**src/rtl/seg_display_scan.sv**
```systemverilog
// Four-digit hex seven-segment scanner for the toy processor: captures address/data
// on LOAD and time-multiplexes them onto the display with a per-slot blanking window.
module seg_display_scan #(
  parameter int REFRESH_CNT = 50000,
  parameter int BLANK_CYC   = 500,
  parameter int CNT_W       = 16
) (
  input  logic       CLK,
  input  logic       RESET,
  input  logic       LOAD,
  input  logic [7:0] ADD,
  input  logic [7:0] D_OUT,
  output logic [6:0] seven_seg_out,
  output logic       EN_L,
  output logic       EN_ML,
  output logic       EN_MR,
  output logic       EN_R
);

  typedef enum logic [1:0] {
    DIG_L  = 2'd0,
    DIG_ML = 2'd1,
    DIG_MR = 2'd2,
    DIG_R  = 2'd3
  } digit_t;

  localparam logic [CNT_W-1:0] CNT_LAST  = CNT_W'(REFRESH_CNT - 1);
  localparam logic [CNT_W-1:0] BLANK_END = CNT_W'(BLANK_CYC);

  digit_t           digit_q, digit_d;
  logic [CNT_W-1:0] cnt_q, cnt_d;
  logic [7:0]       shadow_add_q, shadow_dat_q;
  logic [3:0]       nibble;
  logic             blank_d;
  logic [3:0]       en_d, en_q;   // {L, ML, MR, R}, active-low
  logic [6:0]       seg_d, seg_q;

  always_ff @(posedge CLK or negedge RESET) begin
    if (!RESET) begin
      shadow_add_q <= 8'h00;
      shadow_dat_q <= 8'h00;
    end else if (LOAD) begin
      shadow_add_q <= ADD;
      shadow_dat_q <= D_OUT;
    end
  end

  always_ff @(posedge CLK or negedge RESET) begin
    if (!RESET) begin
      cnt_q   <= '0;
      digit_q <= DIG_L;
    end else begin
      cnt_q   <= cnt_d;
      digit_q <= digit_d;
    end
  end

  always_comb begin
    cnt_d   = cnt_q + 1'b1;
    digit_d = digit_q;
    if (cnt_q == CNT_LAST) begin
      cnt_d = '0;
      unique case (digit_q)
        DIG_L:   digit_d = DIG_ML;
        DIG_ML:  digit_d = DIG_MR;
        DIG_MR:  digit_d = DIG_R;
        default: digit_d = DIG_L;
      endcase
    end
  end

  // Outputs are computed from the next counter/digit so the registered enables
  // line up with the counter value they represent.
  always_comb begin
    blank_d = (cnt_d < BLANK_END);
    nibble  = shadow_dat_q[3:0];
    en_d    = 4'b1111;
    unique case (digit_d)
      DIG_L:   begin nibble = shadow_add_q[7:4]; en_d = 4'b0111; end
      DIG_ML:  begin nibble = shadow_add_q[3:0]; en_d = 4'b1011; end
      DIG_MR:  begin nibble = shadow_dat_q[7:4]; en_d = 4'b1101; end
      default: begin nibble = shadow_dat_q[3:0]; en_d = 4'b1110; end
    endcase

    unique case (nibble)
      4'h0:    seg_d = 7'h01;
      4'h1:    seg_d = 7'h4F;
      4'h2:    seg_d = 7'h12;
      4'h3:    seg_d = 7'h06;
      4'h4:    seg_d = 7'h4C;
      4'h5:    seg_d = 7'h24;
      4'h6:    seg_d = 7'h20;
      4'h7:    seg_d = 7'h0F;
      4'h8:    seg_d = 7'h00;
      4'h9:    seg_d = 7'h04;
      4'hA:    seg_d = 7'h08;
      4'hB:    seg_d = 7'h60;
      4'hC:    seg_d = 7'h31;
      4'hD:    seg_d = 7'h42;
      4'hE:    seg_d = 7'h30;
      default: seg_d = 7'h38;
    endcase

    // Blank window: all digits dark to hide the previous digit's segments.
    if (blank_d) begin
      en_d  = 4'b1111;
      seg_d = 7'h7F;
    end
  end

  always_ff @(posedge CLK or negedge RESET) begin
    if (!RESET) begin
      en_q  <= 4'b1111;
      seg_q <= 7'h7F;
    end else begin
      en_q  <= en_d;
      seg_q <= seg_d;
    end
  end

  assign {EN_L, EN_ML, EN_MR, EN_R} = en_q;
  assign seven_seg_out              = seg_q;

endmodule

```
**config.mk**
```make
export PLATFORM = ihp-sg13g2
export DESIGN_NAME = seg_display_scan
export DESIGN_NICKNAME = d
export VERILOG_FILES = /design/src/rtl/seg_display_scan.sv
export SDC_FILE = /design/constraint.sdc
export NUM_CORES = 1
export LEC_CHECK = 0
export ABC_AREA = 0
export BUFFER_PORTS_ARGS = -buffer_cell sg13g2_buf_2
export CORE_ASPECT_RATIO = 0.9
export CORE_UTILIZATION = 60
export DETAILED_ROUTE_END_ITERATION = 12
export GPL_TIMING_DRIVEN = 0
export PLACE_DENSITY = 0.83
export SLEW_MARGIN = 20
export SYNTH_ARGS = -nofsm -noshare
export SYNTH_HDL_FRONTEND = slang
export SYNTH_SLANG_ARGS = --single-unit
```
**constraint.sdc**
```tcl
create_clock -name CLK -period 2.37 [get_ports CLK]
set_input_delay 0.1185 -clock CLK [delete_from_list [all_inputs] [get_ports CLK]]
set_output_delay 0.1185 -clock CLK [all_outputs]
set_load 0.05 [all_outputs]
```
==> reports/results.ini, run 1 <==
[clock_tree]
postCtsHoldBufs = 0
cts.clk_slew.worst_paths_ps = 40
clkLatencyLatePin_ps = 220
cts_tree = built
cts_sinks = 45
cts_resized = 0
cts_setup_buffers = 0
cts_root_buffer = buf_4
clk_path_buf_depth = 2
cts_buffers = 9
cts_max_level = 3

[floorplanning]
die_x_um = 131
initial_utilization = 0.626
io_pins = 30
dieArea_mm2 = 0.0158
core_mm2 = 0.00790
rows = 22
fp.dieH_um = 121
n_tap_cell = 0

[route]
vias = 2418
drc = 0
viasPerCell = 6.66
firstDrtPassIters = 4
drt_iter0_markers = 185
finalWirelength_um = 8680
ant_nets = 0
wl_per_cell_um = 23.9

[synth]
synth.cell_area_mm2 = 0.00495
syn_nets = 316
yosysWarnings = 1
synth_cell_types = 30
syn_inst = 297
ys_ff_latch = 45
synth_area_per_cell_um2 = 16.7
ys_seq_area_frac = 0.446

[grt]
grt_pass1_wl_um = 14400
track_usage = 0.0795
overflow = 0
antenna_found_initial = 0
grt_pass1_vias = 2415
grt_max_degree = 9

[layout]
final_cell_mix = dfrbpq_1, buf_1, buf_2
drive_gt1_frac = 0.168
area_growth_pct = 11.9
fin_nets = 381
mostFrequentLayoutCell = dfrbpq_1
diodes = 0
filler_cell_count = 379
multi_input_area_mm2 = 0.00248
seq_area_mm2 = 0.00220

[setup_path]
cp_max_fo = 8
end_kind = flop
worstPathRequired_ps = 2450
crit_type = reg2reg
cp-start-kind = flop
reg2reg_depth = 11
critPathArrivalTime_ps = 2170

[timing]
fin_worst_skew_ps = 3.47
drv_fanout = 0
period_needed_ps = 2090
setup_viol = 0
tightest_slew_ps = 294
report.final.hold_viol_count = 0
slew_violations = 0
slew_headroom = 0.883
timing.hold.ws_ps = 57.9
fmax_mhz = 479
tns_ps = 0
fin_crit_sh = 0.881
rsz0062_at_grt = false

[power_and_ir_drop]
p_switching_w = 0.000230
powerDensity_mw_per_mm2 = 265
p_int_w = 0.00124
ir_worst_vdd_mv = 2.35
p_sw_frac = 0.157
p_clk_frac = 0.205
seqPwrFrac = 0.719
pwr-share-comb = 0.076
p_leak_nw = 177

[hold_path]
holdPathStages = 3
hp-class = in2reg

[place]
gp_congestion = 0.489
dpl.hpwl_um = 6860
portBuffers = 28

[outcome]
status = finished, final reports clean

[job]
drv_cap = 0

[flip-flops by register name, indices dropped and copies added (netlist names)]
signal,cells
cnt_q,16
shadow_add_q,8
shadow_dat_q,8
seven_seg_out,7
en_q,4
digit_q,2
[stage by stage]
stage	setup WS, ps	cell area, µm²	cells	utilization	power (W)
3_3_place_gp	579	5200	325	0.658	0.00117
6_report	283	5540	363	0.700	0.00147
3_5_place_dp	333	5390	351	0.682	0.00118
2_1_floorplan	820	4950	297	-	0.00114
4_1_cts	295	5540	363	0.700	0.00147
5_1_grt	85.8	5540	363	0.700	0.00152
[final timing paths]
path / startpoint / to / slack (ps)
setup reg to reg: cnt_q[12] / seven_seg_out[3] / 280
hold reg to reg: cnt_q[11] / cnt_q[11] / 300
hold / removal: ADD[7] / shadow_add_q[7] / 60
setup / recovery: cnt_q[12] / seven_seg_out[3] / 280
max in group asynchronous: RESET / en_q[2] / 1520
min in group asynchronous: RESET / shadow_dat_q[4] / 260
[routing by layer]
| layer | track usage | wire length (µm) |
|---|---|---|
| Metal2 | 0.214 | 4400 |
| Metal3 | 0.119 | 3850 |
| Metal4 | 0 | 386 |
| Metal5 | 0 | 45 |
[final cells by class]
type,count,area share
Buffer,18,0.0292
Timing Repair Buffer,54,0.0800
Inverter,19,0.0187
Clock inverter,3,0.00295
Multi-Input combinational cell,215,0.447
Sequential cell,45,0.398
Clock buffer,9,0.0236
[cells by family (layout without fill, tap and decap cells)]
logic type,Yosys count,after routing,synth area share
AND/OR/NAND/NOR,126,126,0.270
AO/OA/AOI/OAI,52,52,0.109
flip-flops,45,45,0.446
buffers and inverters,37,103,0.0536
XOR/XNOR,19,19,0.0558
multiplexers,18,18,0.0660
[power groups by stage]
stage	logic [W]	clock network [W]	registers, W
CTS	0.000111	0.000308	0.00105
global route	0.000124	0.000336	0.00106
floorplan	0.0000734	0	0.00106
global placement	0.000101	0	0.00107
finish	0.000112	0.000301	0.00105
detailed placement	0.000110	0	0.00107
[Yosys cell counts]
cell      number  area [µm²]
nand2_2        3        32.7
a22oi_1        5        54.2
inv_1         19         103
nand2b_1       6        54.4
xor2_1         4        58.1
a221oi_1       7         102
nor2_1        16         116
a21oi_2        2        29.0
nand4_1        5        54.4
o21ai_1       13         118
nor4_1        14         152
or4_1          4        58.1
nor4_2         9         196
xnor2_1       15         218
a21o_1         3        38.1
and3_1         1        12.7
buf_2          5        45.4
and4_1        11         160
or2_1          8        72.6
dfrbpq_1      45        2200
nor3_2         2        32.7
nor3_1         5        45.4
buf_4          3        43.5
mux2_1        18         327
and2_1         5        45.4
a21oi_1       22         200
nand3_1        9        81.6
or3_1          3        38.1
nand2_1       25         181
buf_1         10        72.6
[critical path: stages, from the launching register on]
cell      delay (ps)
dfrbpq_1         210
or4_1            300
nor3_2           160
buf_4            140
buf_1            170
a21oi_2           90
nor4_2           240
nand2_1          120
buf_2            120
buf_1            140
xnor2_1          130
a221oi_1         120
Power figures use the tool's default switching activity.
==> inputs of run 2 (changes only) <==
--- a/config.mk
+++ b/config.mk
@@ -9,6 +9,7 @@
 export BUFFER_PORTS_ARGS = -buffer_cell sg13g2_buf_2
 export CORE_ASPECT_RATIO = 0.9
 export CORE_UTILIZATION = 60
+export CTS_BUF_LIST = sg13g2_buf_16
 export DETAILED_ROUTE_END_ITERATION = 12
 export GPL_TIMING_DRIVEN = 0
 export PLACE_DENSITY = 0.83
==> reports/results.ini, run 2 (synthesis results as in run 1) <==
[setup_path]
cp-start-kind = flop
end_kind = flop
worstPathRequired_ps = 2390
critPathArrivalTime_ps = 2110
crit_type = reg2reg
cp_max_fo = 8

[clock_tree]
cts_setup_buffers = 0
cts.clk_slew.worst_paths_ps = 20
clk_path_buf_depth = 2
clkLatencyLatePin_ps = 160
cts_resized = 0
cts_root_buffer = buf_16
cts_tree = built
cts_sinks = 45
cts_max_level = 3
postCtsHoldBufs = 0
cts_buffers = 9

[place]
portBuffers = 28
dpl.hpwl_um = 6860
dp_cells = 351
gp_congestion = 0.489

[layout]
multi_input_area_mm2 = 0.00248
seq_area_mm2 = 0.00220
max_flop_register = cnt_q
area_growth_pct = 17.5
diodes = 0
mostFrequentLayoutCell = dfrbpq_1
reg_top3 = cnt_q: 16 flops, shadow_add_q: 8 flops, shadow_dat_q: 8 flops
final_cell_mix = dfrbpq_1, buf_1, buf_2
filler_cell_count = 342
fin_cells = 363
drive_gt1_frac = 0.168
fin_nets = 381
largest_reg_flops = 16

[timing]
fin_crit_sh = 0.884
period_needed_ps = 2100
setup_viol = 0
slew_violations = 0
slew_headroom = 0.882
report.final.hold_viol_count = 0
fin_worst_skew_ps = 2.30
rsz0062_at_grt = false
tightest_slew_ps = 295
tns_ps = 0
drv_fanout = 0
fmax_mhz = 477

[grt]
track_usage = 0.0807
antenna_found_initial = 0
overflow = 0
grt_pass1_vias = 2421
grt_pass1_wl_um = 14500
grt_max_degree = 9

[floorplanning]
core_mm2 = 0.00790
fp.dieH_um = 121
n_tap_cell = 0
die_x_um = 131
initial_utilization = 0.626
dieArea_mm2 = 0.0158
rows = 22
io_pins = 30

[route]
wl_metal2_um = 4440
maxUsedRoutingLayer = Metal5
drt_iter0_markers = 193
ant_nets = 0
finalWirelength_um = 8850
drc = 0
vias = 2421
dr_wl_metal4_um = 493
wl_per_cell_um = 24.4
wl_metal3_um = 3900
viasPerCell = 6.67
firstDrtPassIters = 4

[power_and_ir_drop]
ir_worst_vdd_mv = 3.68
p_leak_nw = 172
p_switching_w = 0.000295
p_int_w = 0.00165
p_sw_frac = 0.152
seqPwrFrac = 0.544
pwr-share-comb = 0.057
p_clk_frac = 0.399
powerDensity_mw_per_mm2 = 335

[job]
drv_cap = 0

[outcome]
status = finished, final reports clean

[hold_path]
hp-class = in2reg

-- run 2: metrics by stage --
step	setup slack (ps)	total power [W]	area [µm²]	util	hold slack, ps
after floorplan	820	0.00114	4950	-	216
after global placement	579	0.00117	5200	0.658	280
after detailed placement	333	0.00118	5390	0.682	284
after CTS	297	0.00196	5810	0.736	112
after global routing	77.6	0.00200	5810	0.736	110
final	275	0.00195	5810	0.736	123
-- run 2: cell type report --
type	instances	share of cell area
plain buffers	18	0.0278
clock buffers	9	0.0702
clock inverters	3	0.00281
inverters	19	0.0178
multi-input cells	215	0.426
flip-flops and latches	45	0.379
repair buffers	54	0.0762
-- run 2: final timing paths --
check                           from          endpoint  slack (ps)  depth (start not counted)
max                        cnt_q[12]  seven_seg_out[3]         270                         11
min                           ADD[7]   shadow_add_q[7]         120                          3
max reg2reg                cnt_q[12]  seven_seg_out[3]         270                         11
min reg2reg                cnt_q[11]         cnt_q[11]         290                          1
max in group asynchronous      RESET           en_q[1]        1460                          4
min in group asynchronous      RESET   shadow_dat_q[6]         330                          2
-- run 2: power by group through the flow --
stage	clock network (W)	registers, W	logic (W)
global placement	0	0.00107	0.000101
CTS	0.000787	0.00106	0.000111
floorplan	0	0.00106	0.0000734
finish	0.000777	0.00106	0.000112
detailed placement	0	0.00107	0.000110
global route	0.000813	0.00106	0.000124
-- run 2: worst max-delay path, cell delays in order, from the launching register on --
cell and delay, ps:
dfrbpq_1 200, or4_1 300, nor3_2 160, buf_4 140, buf_1 170, a21oi_2 100, nor4_2 250, nand2_1 120
buf_2 120, buf_1 140, xnor2_1 130, a221oi_1 120
-- run 2: metal layers --
metal,vias to the layer above,global-route usage
Metal1,1239,-
Metal3,94,0.119
Metal2,1086,0.220
Metal4,2,0
Metal5,-,0
==> inputs of run 3 (changes only) <==
--- a/config.mk
+++ b/config.mk
@@ -9,9 +9,10 @@
 export BUFFER_PORTS_ARGS = -buffer_cell sg13g2_buf_2
 export CORE_ASPECT_RATIO = 0.9
 export CORE_UTILIZATION = 60
-export CTS_BUF_LIST = sg13g2_buf_16
+export CTS_BUF_LIST = sg13g2_buf_4
 export DETAILED_ROUTE_END_ITERATION = 12
 export GPL_TIMING_DRIVEN = 0
+export HOLD_SLACK_MARGIN = 0.08
 export PLACE_DENSITY = 0.83
 export SLEW_MARGIN = 20
 export SYNTH_ARGS = -nofsm -noshare
==> reports/results.ini, run 3 (synthesis results as in run 1) <==
[timing]
drv_fanout = 0
rsz0062_at_grt = false
tns_ps = 0
fmax_mhz = 474
report.final.hold_viol_count = 0
setup_viol = 0
tightest_slew_ps = 292
slew_headroom = 0.883
period_needed_ps = 2110
fin_crit_sh = 0.891
slew_violations = 0
fin_worst_skew_ps = 5.20

[power_and_ir_drop]
p_switching_w = 0.000234
p_sw_frac = 0.157
powerDensity_mw_per_mm2 = 257
p_clk_frac = 0.203
p_int_w = 0.00125
pwr-share-comb = 0.086
ir_worst_vdd_mv = 3.33
seqPwrFrac = 0.711
p_leak_nw = 170

[clock_tree]
cts_resized = 0
clk_path_buf_depth = 2
cts.clk_slew.worst_paths_ps = 40
cts_setup_buffers = 0
cts_buffers = 9
postCtsHoldBufs = 12
cts_root_buffer = buf_4
clkLatencyLatePin_ps = 220
cts_sinks = 45
cts_tree = built
cts_max_level = 3

[place]
dpl.hpwl_um = 6860
dp_cells = 351
portBuffers = 28
gp_congestion = 0.489

[floorplanning]
initial_utilization = 0.626
io_pins = 30
dieArea_mm2 = 0.0158
rows = 22
core_mm2 = 0.00790
n_tap_cell = 0
fp.dieH_um = 121
die_x_um = 131

[layout]
fin_nets = 396
max_flop_register = cnt_q
area_growth_pct = 16.9
drive_gt1_frac = 0.161
filler_cell_count = 348
reg_top3 = cnt_q: 16 flops, shadow_add_q: 8 flops, shadow_dat_q: 8 flops
final_cell_mix = dfrbpq_1, buf_1, buf_2
largest_reg_flops = 16
diodes = 0
mostFrequentLayoutCell = dfrbpq_1
fin_cells = 378

[hold_path]
hp-class = in2reg

[setup_path]
worstPathCellList = or4_1, nor3_2, buf_4, buf_1, a21oi_2, nor4_2, nand2_1, buf_2, buf_1, xnor2_1, a221oi_1
cpPeakStageDelay_ps = 300
cp-start-kind = flop
cp_slowest_cell = or4_1
worstPathRequired_ps = 2450
cp_max_fo = 8
critPathArrivalTime_ps = 2190
crit_type = reg2reg
end_kind = flop
cp_common_cell = buf_1

[grt]
grt_pass1_wl_um = 14900
grt_max_degree = 9
track_usage = 0.0828
grt_pass1_vias = 2462
overflow = 0
antenna_found_initial = 0

[outcome]
status = finished, final reports clean

[route]
drt_iter0_markers = 178
vias = 2495
drc = 0
wl_per_cell_um = 24.0
firstDrtPassIters = 4
ant_nets = 0
viasPerCell = 6.60
finalWirelength_um = 9070

[job]
drv_cap = 0

[run 3: routing by layer]
| metal | up-vias | global-route usage | wire length [µm] |
|---|---|---|---|
| Metal4 | 2 | 0 | 454 |
| Metal3 | 95 | 0.120 | 3870 |
| Metal5 | - | 0 | 27 |
| Metal2 | 1131 | 0.229 | 4720 |
| Metal1 | 1267 | - | - |
[run 3: area by class of cell]
class	instances	area, µm²	share of cell area
multi-input combinational	215	2480	0.428
inverter	19	103	0.0179
buffer	18	161	0.0279
timing repair buffer	69	688	0.119
clock buffer	9	131	0.0226
clock inverter	3	16.3	0.00282
sequential	45	2200	0.381
[run 3: through the flow]
step	area (µm²)	power [W]	hold slack, ps	setup WS [ps]	util
2_1_floorplan	4950	0.00114	216	820	-
3_3_place_gp	5200	0.00117	280	579	0.658
3_5_place_dp	5390	0.00118	284	333	0.682
4_1_cts	5730	0.00149	81.1	295	0.725
5_1_grt	5780	0.00153	87.2	69.9	0.731
6_report	5780	0.00148	107	258	0.731
[run 3: worst paths after layout]
| kind | start | end | slack (ps) | cells past startpoint |
|---|---|---|---|---|
| max in group asynchronous | RESET | en_q[2] | 1530 | 4 |
| hold reg to reg | cnt_q[11] | cnt_q[11] | 300 | 1 |
| setup reg to reg | cnt_q[12] | seven_seg_out[3] | 260 | 11 |
| hold / removal | ADD[5] | shadow_add_q[5] | 110 | 2 |
| setup / recovery | cnt_q[12] | seven_seg_out[3] | 260 | 11 |
| min in group asynchronous | RESET | cnt_q[4] | 270 | 2 |
[run 3: power by group through the flow]
| stage | clock network (W) | logic, W | registers, W |
|---|---|---|---|
| final | 0.000302 | 0.000128 | 0.00105 |
| after floorplan | 0 | 0.0000734 | 0.00106 |
| after global routing | 0.000336 | 0.000141 | 0.00106 |
| after CTS | 0.000308 | 0.000123 | 0.00105 |
| after detailed placement | 0 | 0.000110 | 0.00107 |
| after global placement | 0 | 0.000101 | 0.00107 |
[run 3: worst max-delay path, delay by kind of cell, from the launching register on]
| family | cells | cell delay, ps |
|---|---|---|
| xor gates and xnor gates | 1 | 130 |
| DFF | 1 | 210 |
| buffers and inverters | 4 | 570 |
| AOI/OAI and AO/OA | 2 | 220 |
| and+or+nand+nor | 4 | 850 |
